<file path="config.mk">
export PLATFORM = ihp-sg13g2
export DESIGN_NAME = risc_dmem_arbiter
export DESIGN_NICKNAME = d
export VERILOG_FILES = /design/src/rtl/risc_dmem_arbiter.sv
export SDC_FILE = /design/constraint.sdc
export NUM_CORES = 1
export LEC_CHECK = 0
export BUFFER_PORTS_ARGS = -buffer_cell sg13g2_buf_2
export CAP_MARGIN = 10
export CORE_MARGIN = 24
export CORE_UTILIZATION = 50
export DETAILED_ROUTE_END_ITERATION = 16
export GPL_TIMING_DRIVEN = 0
export PLACE_DENSITY = 0.78
export SLEW_MARGIN = 15
export SYNTH_ARGS = -nofsm -noshare
export SYNTH_HDL_FRONTEND = slang
export SYNTH_SLANG_ARGS = --single-unit
</file>
<file path="constraint.sdc">
create_clock -name clk -period 1.41 [get_ports clk]
set_input_delay 0.141 -clock clk [delete_from_list [all_inputs] [get_ports clk]]
set_output_delay 0.141 -clock clk [all_outputs]
set_load 0.02 [all_outputs]
</file>
<file path="src/rtl/risc_dmem_arbiter.sv">
// Round-robin arbiter and IDLE/ACCESS/DONE sequencer sharing the 16 x 8 data memory
// between the CPU load/store stage (A) and the DMA/debug port (B).
module risc_dmem_arbiter #(
  parameter int unsigned ADDR_W = 4,
  parameter int unsigned DATA_W = 8
) (
  input  logic              clk,
  input  logic              reset_n,
  input  logic              a_req,
  input  logic              a_rdwr,
  input  logic [ADDR_W-1:0] a_addr,
  input  logic [DATA_W-1:0] a_wdata,
  output logic              a_ack,
  output logic [DATA_W-1:0] a_rdata,
  output logic              a_grant,
  input  logic              b_req,
  input  logic              b_rdwr,
  input  logic [ADDR_W-1:0] b_addr,
  input  logic [DATA_W-1:0] b_wdata,
  output logic              b_ack,
  output logic [DATA_W-1:0] b_rdata,
  output logic              b_grant,
  output logic              dmenbl,
  output logic [ADDR_W-1:0] dmaddr,
  output logic [DATA_W-1:0] dmdatain,
  output logic              rdwr,
  input  logic [DATA_W-1:0] dmdataout
);

  typedef enum logic [1:0] {StIdle, StAccess, StDone} state_e;

  state_e            r_state;
  logic              r_last_b;
  logic              r_a_ack;
  logic              r_b_ack;
  logic              r_a_grant;
  logic              r_b_grant;
  logic [DATA_W-1:0] r_a_rdata;
  logic [DATA_W-1:0] r_b_rdata;
  logic              r_dmenbl;
  logic              r_rdwr;
  logic [ADDR_W-1:0] r_dmaddr;
  logic [DATA_W-1:0] r_dmdatain;
  logic              w_win_b;

  // B wins when alone, or on a tie when A was granted last.
  assign w_win_b = b_req & (~a_req | ~r_last_b);

  always_ff @(posedge clk or negedge reset_n) begin
    if (!reset_n) begin
      r_state    <= StIdle;
      r_last_b   <= 1'b1;
      r_a_ack    <= 1'b0;
      r_b_ack    <= 1'b0;
      r_a_grant  <= 1'b0;
      r_b_grant  <= 1'b0;
      r_a_rdata  <= '0;
      r_b_rdata  <= '0;
      r_dmenbl   <= 1'b0;
      r_rdwr     <= 1'b1;
      r_dmaddr   <= '0;
      r_dmdatain <= '0;
    end else begin
      unique case (r_state)
        StIdle: begin
          if (a_req || b_req) begin
            r_last_b   <= w_win_b;
            r_a_grant  <= ~w_win_b;
            r_b_grant  <= w_win_b;
            r_dmaddr   <= w_win_b ? b_addr  : a_addr;
            r_dmdatain <= w_win_b ? b_wdata : a_wdata;
            r_rdwr     <= w_win_b ? b_rdwr  : a_rdwr;
            r_dmenbl   <= 1'b1;
            r_state    <= StAccess;
          end
        end
        StAccess: begin
          if (r_rdwr) begin
            if (r_b_grant) r_b_rdata <= dmdataout;
            else           r_a_rdata <= dmdataout;
          end
          // Return to read direction so the level-sensitive write strobe closes.
          r_rdwr   <= 1'b1;
          r_dmenbl <= 1'b0;
          r_a_ack  <= r_a_grant;
          r_b_ack  <= r_b_grant;
          r_state  <= StDone;
        end
        StDone: begin
          r_a_ack   <= 1'b0;
          r_b_ack   <= 1'b0;
          r_a_grant <= 1'b0;
          r_b_grant <= 1'b0;
          r_state   <= StIdle;
        end
        default: r_state <= StIdle;
      endcase
    end
  end

  assign a_ack    = r_a_ack;
  assign b_ack    = r_b_ack;
  assign a_grant  = r_a_grant;
  assign b_grant  = r_b_grant;
  assign a_rdata  = r_a_rdata;
  assign b_rdata  = r_b_rdata;
  assign dmenbl   = r_dmenbl;
  assign rdwr     = r_rdwr;
  assign dmaddr   = r_dmaddr;
  assign dmdatain = r_dmdatain;

endmodule
</file>
==> impl_metrics.env, run 1 <==
export IMPL_nFillCells=302
export IMPL_clock_path_buffers=2
export IMPL_fin_crit_ps=1310
export IMPL_routed_via_density=5.79
export IMPL_synth_area_leaders="dfrbpq_1, mux2_1, nand4_1"
export IMPL_required_ps=1510
export IMPL_critPathMostFrequentCell="buf_2"
export IMPL_synth_seq_cells=37
export IMPL_critPathBufInv=5
export IMPL_worstReg2RegEnd="dmdatain[7]"
export IMPL_ys_seq_area_frac=0.573
export IMPL_clock_latency_ps=220
export IMPL_antenna_found_initial=0
export IMPL_rrSetupSlack_ps=100
export IMPL_path_cells="buf_16 > buf_2 > nor2_2 > buf_2 > buf_2 > buf_1 > nand4_1 > nand3_1"
export IMPL_synthesis_instances=156
export IMPL_taps=0
export IMPL_grt_pass1_wl_um=11100
export IMPL_cp_arrival_ps=1410
export IMPL_via_count=1487
export IMPL_ir_drop_uv=6700
export IMPL_yosysTopAreaCell="dfrbpq_1"
export IMPL_maxSlewViolCount=0
export IMPL_p_seq_frac=0.519
export IMPL_wl_um=7480
export IMPL_max_stage_delay_ps=210
export IMPL_drv_cap=0
export IMPL_p_leak_nw=143
export IMPL_r2r_start="r_state[0]"
export IMPL_crit_path_top_delay_cell="dfrbpq_1"
export IMPL_start_util=0.528
export IMPL_cts_sinks=37
export IMPL_regArea_um2=1810
export IMPL_ys_warn_count=1
export IMPL_setup_viol=0
export IMPL_timing_fmax_ghz=0.763
export IMPL_syn_avg_cell_area_um2=20.3
export IMPL_core_um2=5990
export IMPL_drv_fanout=0
export IMPL_fin_crit_sh=0.930
export IMPL_hpwlAfterDp_um=6120
export IMPL_dieWidth_um=128
export IMPL_finalHoldViolCount=0
export IMPL_combPwrFrac=0.375
export IMPL_rsz0062_at_grt="false"
export IMPL_synth_flop_cell="dfrbpq_1"
export IMPL_min_path_cells=3
export IMPL_worst_pin_slew_ps=222
export IMPL_clk_pin_slew_worst_paths_ps=40
export IMPL_grt_max_degree=9
export IMPL_drc=0
export IMPL_gp_congestion=0.581
export IMPL_ctsHtreeMaxLevel=3
export IMPL_endpoint_kind="register"
export IMPL_cts_hold_buf=0
export IMPL_dieArea_um2=16300
export IMPL_routedWlPerCell_um=29.1
export IMPL_drt_pass1_iterations=4
export IMPL_synthToLayoutAreaGrowth_pct=29.8
export IMPL_clkPwrFrac=0.107
export IMPL_slew_headroom=0.911
export IMPL_multi_input_area_um2=1130
export IMPL_yosysMostFrequentCell="dfrbpq_1"
export IMPL_critPathKind="reg2reg"
export IMPL_syn_cell_area_um2=3160
export IMPL_cts_tree="built"
export IMPL_nNetsFinal=294
export IMPL_ff2ff_path_depth=8
export IMPL_grt_pass1_vias=1665
export IMPL_hold_end="dmdatain[2]"
export IMPL_worstHoldStart="b_wdata[2]"
export IMPL_p_sw_mw=1.29
export IMPL_power_share_switching=0.291
export IMPL_diodes=0
export IMPL_p_per_area_nw_per_um2=1080
export IMPL_hold_class="in2reg"
export IMPL_drive_gt1_frac=0.370
export IMPL_setup_tns_ps=0
export IMPL_rows=20
export IMPL_synth_commonest_cells="dfrbpq_1, nand4_1, mux2_1"
export IMPL_netlist_area_leader_share=0.573
export IMPL_pin_count=72
export IMPL_track_usage=0.0644
export IMPL_die_h_um=128
export IMPL_finalPower_mw=4.44
export IMPL_fin_skew_ps=4.31
export IMPL_syn_num_nets=194
export IMPL_io_buffer_count=70
export IMPL_synthDistinctLibCells=26
export IMPL_numCtsBuffers=9
export IMPL_grt_overflow_total=0
export IMPL_root_buffer="buf_4"
export IMPL_intPower_mw=3.15
export IMPL_outcome="complete, no violations"
export IMPL_drt_iter0_markers=94
export IMPL_antenna_left=0
export IMPL_cp_start_kind="register"
export IMPL_cp_max_fo=8
export IMPL_critical_path_top_delay_family="buffers and inverters"
worst min-delay path, cell delays in order:
cell	delay, ps
buf_2	60
nand4_1	30
nand3_1	60
repair_timing:
item | CTS | global route
setup buffers | 1 | 0
setup endpoints to repair | 20 | 11
gates resized for setup | 2 | 1
endpoints found under the hold margin | 0 | 0
pin swaps | 1 | 0
layer usage:
metal | global-route usage | wire length [µm] | vias up | share of wire
Metal4 | 0 | 141 | 0 | 0.019
Metal3 | 0.0992 | 3310 | 21 | 0.44
Metal5 | 0 | 0 | - | 0
Metal2 | 0.166 | 4030 | 659 | 0.54
Metal1 | - | - | 807 | -
layout make-up:
class,count,share of cell area
inverter,8,0.0137
clock buffer,9,0.0318
sequential,37,0.442
multi-input combinational,97,0.275
buffer,14,0.0402
timing repair buffer,89,0.194
clock inverter,3,0.00398
state kept, by name, summed over array words and instances (netlist names):
register,count
r_state,2
dmaddr,4
r_last_b,1
rdwr,1
dmenbl,1
dmdatain,8
b_rdata,8
a_rdata,8
b_ack,1
a_grant,1
b_grant,1
a_ack,1
power groups by stage:
stage          Combinational, mW  Clock (mW)  Sequential [mW]
2_1_floorplan              0.767           0             2.54
3_3_place_gp                1.58           0             2.31
3_5_place_dp                1.65           0             2.32
4_1_cts                     1.69       0.484             2.31
5_1_grt                     1.81       0.527             2.35
6_report                    1.66       0.474             2.31
stage by stage:
| stage | std cells | utilization | cell area, µm² | setup slack [ps] | hold slack [ps] |
|---|---|---|---|---|---|
| floorplan | 156 | - | 3160 | 400 | 238 |
| global route | 257 | 0.685 | 4100 | 13.2 | 93.7 |
| CTS | 257 | 0.685 | 4100 | 25.0 | 105 |
| finish | 257 | 0.685 | 4100 | 99.1 | 112 |
| global placement | 226 | 0.634 | 3800 | 258 | 300 |
| detailed placement | 244 | 0.656 | 3930 | -45.9 | 306 |
kinds of logic after synthesis:
family | count (synthesis) | share of synthesized area
compound gates | 25 | 0.0786
flops | 37 | 0.573
simple gates | 54 | 0.175
buf+inv | 22 | 0.0700
mux | 18 | 0.103
placed cells by master (no fill, tap or decap), drive strengths merged, types with 3 or more instances in the layout:
| cell | Yosys | routed |
|---|---|---|
| and2 | 3 | 3 |
| nand4 | 24 | 24 |
| a21o | 3 | 3 |
| o21ai | 17 | 17 |
| inv | 8 | 11 |
| nand3 | 13 | 13 |
| mux2 | 18 | 18 |
| dfrbpq | 37 | 37 |
| a22oi | 3 | 3 |
| nor2b | 3 | 3 |
| buf | 14 | 112 |
| nor2 | 3 | 3 |
worst max-delay path by stage:
stage / cells past startpoint / end / from / slack (ps)
after floorplan: 4 / a_rdata[0] / r_state[0] / 400
after global placement: 4 / a_rdata[0] / r_state[0] / 260
after detailed placement: 8 / dmdatain[6] / r_state[0] / -50
after CTS: 8 / dmdatain[7] / r_state[0] / 20
after global routing: 8 / dmaddr[2] / r_state[0] / 10
final: 8 / dmdatain[7] / r_state[0] / 100
No activity file was read; power rests on OpenSTA's default activity.
==> run 2, diff against run 1 <==
Settings changed: CAP_MARGIN 10 to unset, MAX_ROUTING_LAYER set to Metal4.
==> run 2 against run 1 <==
Effect of this change: sequential power hardly changed; fmax is 0.48% lower; first-iteration DRC count is 9.6% higher; register-to-register slack hardly changed; clock-buffer cell count stayed put; clock skew hardly changed.
==> impl_metrics.env, run 2 (same netlist as run 1, synthesis figures left out) <==
export IMPL_required_ps=1510
export IMPL_nNetsFinal=294
export IMPL_routedWlPerCell_um=29.2
export IMPL_hpwlAfterDp_um=6120
export IMPL_timing_fmax_ghz=0.759
export IMPL_cp_max_fo=8
export IMPL_wl_metal2_um=4110
export IMPL_final_area_um2=4100
export IMPL_track_usage=0.0894
export IMPL_taps=0
export IMPL_ctsHtreeMaxLevel=3
export IMPL_grt_pass1_wl_um=11000
export IMPL_finalHoldViolCount=0
export IMPL_pin_count=72
export IMPL_diodes=0
export IMPL_grt_overflow_total=0
export IMPL_wl_um=7510
export IMPL_wl_metal3_um=3280
export IMPL_grt_max_degree=9
export IMPL_numCtsBuffers=9
export IMPL_r2r_start="r_state[0]"
export IMPL_core_um2=5990
export IMPL_drv_fanout=0
export IMPL_routed_via_density=5.84
export IMPL_path_cells="buf_16 > buf_2 > nor2_2 > buf_2 > buf_2 > buf_1 > nand4_1 > nand3_1"
export IMPL_antenna_left=0
export IMPL_gp_congestion=0.709
export IMPL_dieArea_um2=16300
export IMPL_layout_common_cells="buf_2, dfrbpq_1, nand4_1, buf_1, mux2_1"
export IMPL_drv_cap=0
export IMPL_crit_path_top_delay_cell="dfrbpq_1"
export IMPL_fin_crit_sh=0.934
export IMPL_cp_start_kind="register"
export IMPL_endpoint_kind="register"
export IMPL_setup_viol=0
export IMPL_critPathMostFrequentCell="buf_2"
export IMPL_maxSlewViolCount=0
export IMPL_via_count=1502
export IMPL_drt_iter0_markers=103
export IMPL_dp_cells=244
export IMPL_hold_class="in2reg"
export IMPL_critPathKind="reg2reg"
export IMPL_fin_skew_ps=4.43
export IMPL_synthToLayoutAreaGrowth_pct=29.8
export IMPL_rows=20
export IMPL_p_per_area_nw_per_um2=1080
export IMPL_cts_tree="built"
export IMPL_drt_pass1_iterations=4
export IMPL_drc=0
export IMPL_ir_drop_uv=6720
export IMPL_outcome="complete, no violations"
export IMPL_cts_hold_buf=0
export IMPL_die_h_um=128
export IMPL_instances_no_fill=257
export IMPL_startpoint="r_state[0]"
export IMPL_worstHoldStart="b_wdata[2]"
export IMPL_dieWidth_um=128
export IMPL_antenna_found_initial=0
export IMPL_cts_sinks=37
export IMPL_p_leak_nw=143
export IMPL_setup_tns_ps=0
export IMPL_slew_headroom=0.908
export IMPL_drive_gt1_frac=0.370
export IMPL_clk_pin_slew_worst_paths_ps=40
export IMPL_rsz0062_at_grt="false"
export IMPL_root_buffer="buf_4"
export IMPL_metal4_length_um=115
export IMPL_fin_crit_ps=1320
export IMPL_grt_pass1_vias=1679
export IMPL_clock_path_buffers=2
export IMPL_clock_latency_ps=220
export IMPL_io_buffer_count=70
export IMPL_placed_cell_area_um2=3930
export IMPL_cp_arrival_ps=1410
export IMPL_layout_commonest_cell="buf_2"
export IMPL_max_stage_delay_ps=210
export IMPL_worst_pin_slew_ps=230
export IMPL_start_util=0.528
export IMPL_timing_hold_ws_ps=111
==> run 2: cell counts in the layout (fill, tap and decap cells not counted) <==
No cell type changed its count.
==> run 2: repair_timing <==
action                                  4_1_cts  5_1_grt
gates cloned                                  0        0
setup buffers                                 1        0
pin swaps                                     1        0
resized for setup                             2        1
endpoints found under the setup margin       20       11
==> run 2: worst paths after layout <==
kind                                to  slack [ps]  cells past startpoint
hold reg to reg                 dmenbl         310                      1
min in group asynchronous  dmdatain[6]         280                      2
setup / recovery           dmdatain[7]          90                      8
max in group asynchronous   a_rdata[2]         840                      3
hold / removal             dmdatain[2]         110                      3
setup reg to reg           dmdatain[7]          90                      8
==> run 2: metrics by stage <==
step	setup WS [ps]	total power, mW	util
detailed placement	-45.9	3.98	0.656
floorplan	400	3.31	-
global route	14.0	4.68	0.685
global placement	258	3.88	0.634
CTS	25.0	4.49	0.685
finish	92.8	4.45	0.685
==> run 2: final cells by class <==
type                            count  area, µm²
Buffer                             14        165
Clock buffer                        9        131
Timing Repair Buffer               89        795
Fill cell                         302       1890
Clock inverter                      3       16.3
Sequential cell                    37       1810
Inverter                            8       56.2
Multi-Input combinational cell     97       1130
==> run 2: metal layers <==
layer / share of wire / global-route usage
Metal5: 0 / -
Metal2: 0.55 / 0.166
Metal4: 0.015 / 0
Metal3: 0.44 / 0.0990
==> run 2: power by group <==
group,total [mW],internal [mW],switching (mW)
Clock,0.475,0.240,0.235
Combinational,1.67,0.788,0.883
Sequential,2.30,2.12,0.184
Total,4.45,3.15,1.30
==> run 2: worst max-delay path, delay by kind of cell, from the launching register on <==
kind                   cells  cell delay, ps
buffers and inverters      5             650
flip-flops                 1             210
AND/OR/NAND/NOR            3             340
==> run 3, diff against run 2 <==
Settings changed: SETUP_SLACK_MARGIN set to 0.4.
==> run 3 against run 2 <==
Effect of this change: sequential cell count unchanged; design area increased by 8.5%; sequential share of layout area decreased by 3.4 points; first-iteration DRC count increased by 27%; setup slack improved by 300 ps; combinational power increased by 30%; cell count increased by 3.5%; critical path type unchanged; largest power group unchanged.
==> impl_metrics.env, run 3 (same netlist as run 1, synthesis figures left out) <==
export IMPL_fin_skew_ps=5.21
export IMPL_outcome="complete, no violations"
export IMPL_fin_crit_ps=1020
export IMPL_cp_arrival_ps=1120
export IMPL_critPathMostFrequentCell="buf_8"
export IMPL_io_buffer_count=70
export IMPL_combPwrFrac=0.438
export IMPL_metal4_usage=0
export IMPL_nNetsFinal=303
export IMPL_p_seq_frac=0.467
export IMPL_p_leak_nw=138
export IMPL_path_cells="buf_8 > buf_16 > or2_2 > buf_8 > buf_2 > a221oi_1 > a21o_1"
export IMPL_hold_class="in2reg"
export IMPL_grt_pass1_vias=1702
export IMPL_finalPower_mw=4.97
export IMPL_drt_pass1_iterations=4
export IMPL_core_um2=5990
export IMPL_clk_pin_slew_worst_paths_ps=40
export IMPL_clock_path_buffers=2
export IMPL_wl_um=8050
export IMPL_diodes=0
export IMPL_grt_pass1_wl_um=11600
export IMPL_setup_tns_ps=0
export IMPL_worstHoldStart="b_wdata[2]"
export IMPL_finalHoldViolCount=0
export IMPL_ctsHtreeMaxLevel=3
export IMPL_numCtsBuffers=9
export IMPL_maxSlewViolCount=0
export IMPL_cp_max_fo=8
export IMPL_cts_sinks=37
export IMPL_setup_slack_ps=389
export IMPL_critPathKind="reg2reg"
export IMPL_power_share_switching=0.284
export IMPL_required_ps=1510
export IMPL_start_util=0.528
export IMPL_antenna_left=0
export IMPL_dieWidth_um=128
export IMPL_grtUsagemetal2=0.181
export IMPL_layout_commonest_cell="buf_2"
export IMPL_layout_common_cells="buf_2, dfrbpq_1, buf_1, nand4_1, mux2_1"
export IMPL_drive_gt1_frac=0.410
export IMPL_worst_pin_slew_ps=230
export IMPL_final_area_um2=4450
export IMPL_clkPwrFrac=0.096
export IMPL_cts_hold_buf=0
export IMPL_hpwlAfterDp_um=6120
export IMPL_grtUsagemetal3=0.101
export IMPL_cts_tree="built"
export IMPL_fin_crit_sh=0.724
export IMPL_taps=0
export IMPL_setup_viol=0
export IMPL_cp_start_kind="register"
export IMPL_startpoint="r_state[1]"
export IMPL_routed_via_density=6.12
export IMPL_dieArea_um2=16300
export IMPL_critPathBufInv=4
export IMPL_gp_congestion=0.709
export IMPL_via_count=1628
export IMPL_drv_cap=0
export IMPL_p_sw_mw=1.41
export IMPL_grt_overflow_total=0
export IMPL_busiest_layer="Metal2"
export IMPL_r2r_start="r_state[1]"
export IMPL_final_core_utilization=0.744
export IMPL_wl_metal3_um=3430
export IMPL_die_h_um=128
export IMPL_root_buffer="buf_4"
export IMPL_grt_max_degree=9
export IMPL_drt_iter0_markers=131
export IMPL_wl_metal2_um=4270
export IMPL_drv_fanout=0
export IMPL_p_per_area_nw_per_um2=1120
export IMPL_routedWlPerCell_um=30.3
export IMPL_clock_latency_ps=220
export IMPL_rows=20
export IMPL_intPower_mw=3.55
export IMPL_max_stage_delay_ps=200
export IMPL_rsz0062_at_grt="true"
export IMPL_metal4_length_um=347
export IMPL_critical_path_top_delay_family="buffers and inverters"
export IMPL_track_usage=0.0945
export IMPL_ir_drop_uv=10600
export IMPL_endpoint_kind="register"
export IMPL_slew_headroom=0.908
export IMPL_synthToLayoutAreaGrowth_pct=40.9
export IMPL_timing_fmax_ghz=0.980
export IMPL_crit_path_top_delay_cell="dfrbpq_2"
export IMPL_placed_cell_area_um2=3930
export IMPL_pin_count=72
export IMPL_antenna_found_initial=0
export IMPL_dp_worst_setup_slack_ps=-45.9
export IMPL_drc=0
==> run 3: cell types whose count changed in the layout (fill, tap and decap cells not counted), moves of 2 or more <==
cell      delta
buf_8        +7
dfrbpq_1     -3
buf_1        +2
buf_2        -4
dfrbpq_2     +3
buf_16       +4
==> run 3: per-layer routing <==
layer / vias up / part of all wire
Metal1: 829 / -
Metal3: 61 / 0.43
Metal5: - / 0
Metal2: 738 / 0.53
Metal4: 0 / 0.043
==> run 3: path summary, 6_finish.rpt <==
kind                               end  slack, ps  depth (start not counted)
min in group asynchronous  dmdatain[6]        290                          2
max reg2reg                       rdwr        390                          7
min                        dmdatain[2]        110                          3
min reg2reg                     dmenbl        320                          1
max                               rdwr        390                          7
max in group asynchronous   a_rdata[2]        830                          3
==> run 3: worst min-delay path, stage by stage <==
cell	delay, ps
buf_2	60
nand4_1	30
nand3_1	60
==> run 3: metrics by stage <==
step                hold slack [ps]  instances
finish                          111        266
global route                   93.9        266
CTS                             100        264
detailed placement              306        244
global placement                300        226
floorplan                       238        156
==> run 3: timing repair <==
action,CTS,global route
setup buffers,8,2
endpoints found under the setup margin,35,23
pin swaps,8,11
resized for setup,29,11
endpoints found under the hold margin,0,0
==> run 3: area by class of cell <==
cell class                 count  area, µm²
sequential                    37       1820
fill                         246       1530
multi-input combinational     97       1150
timing repair buffer          98       1020
buffer                        14        261
clock buffer                   9        131
inverter                       8       56.2
clock inverter                 3       16.3
==> run 3: power groups by stage <==
stage / clock network, mW / logic, mW / registers, mW
6_report: 0.475 / 2.17 / 2.32
5_1_grt: 0.526 / 2.32 / 2.36
4_1_cts: 0.484 / 2.04 / 2.32
3_5_place_dp: 0 / 1.65 / 2.32
3_3_place_gp: 0 / 1.58 / 2.31
2_1_floorplan: 0 / 0.767 / 2.54
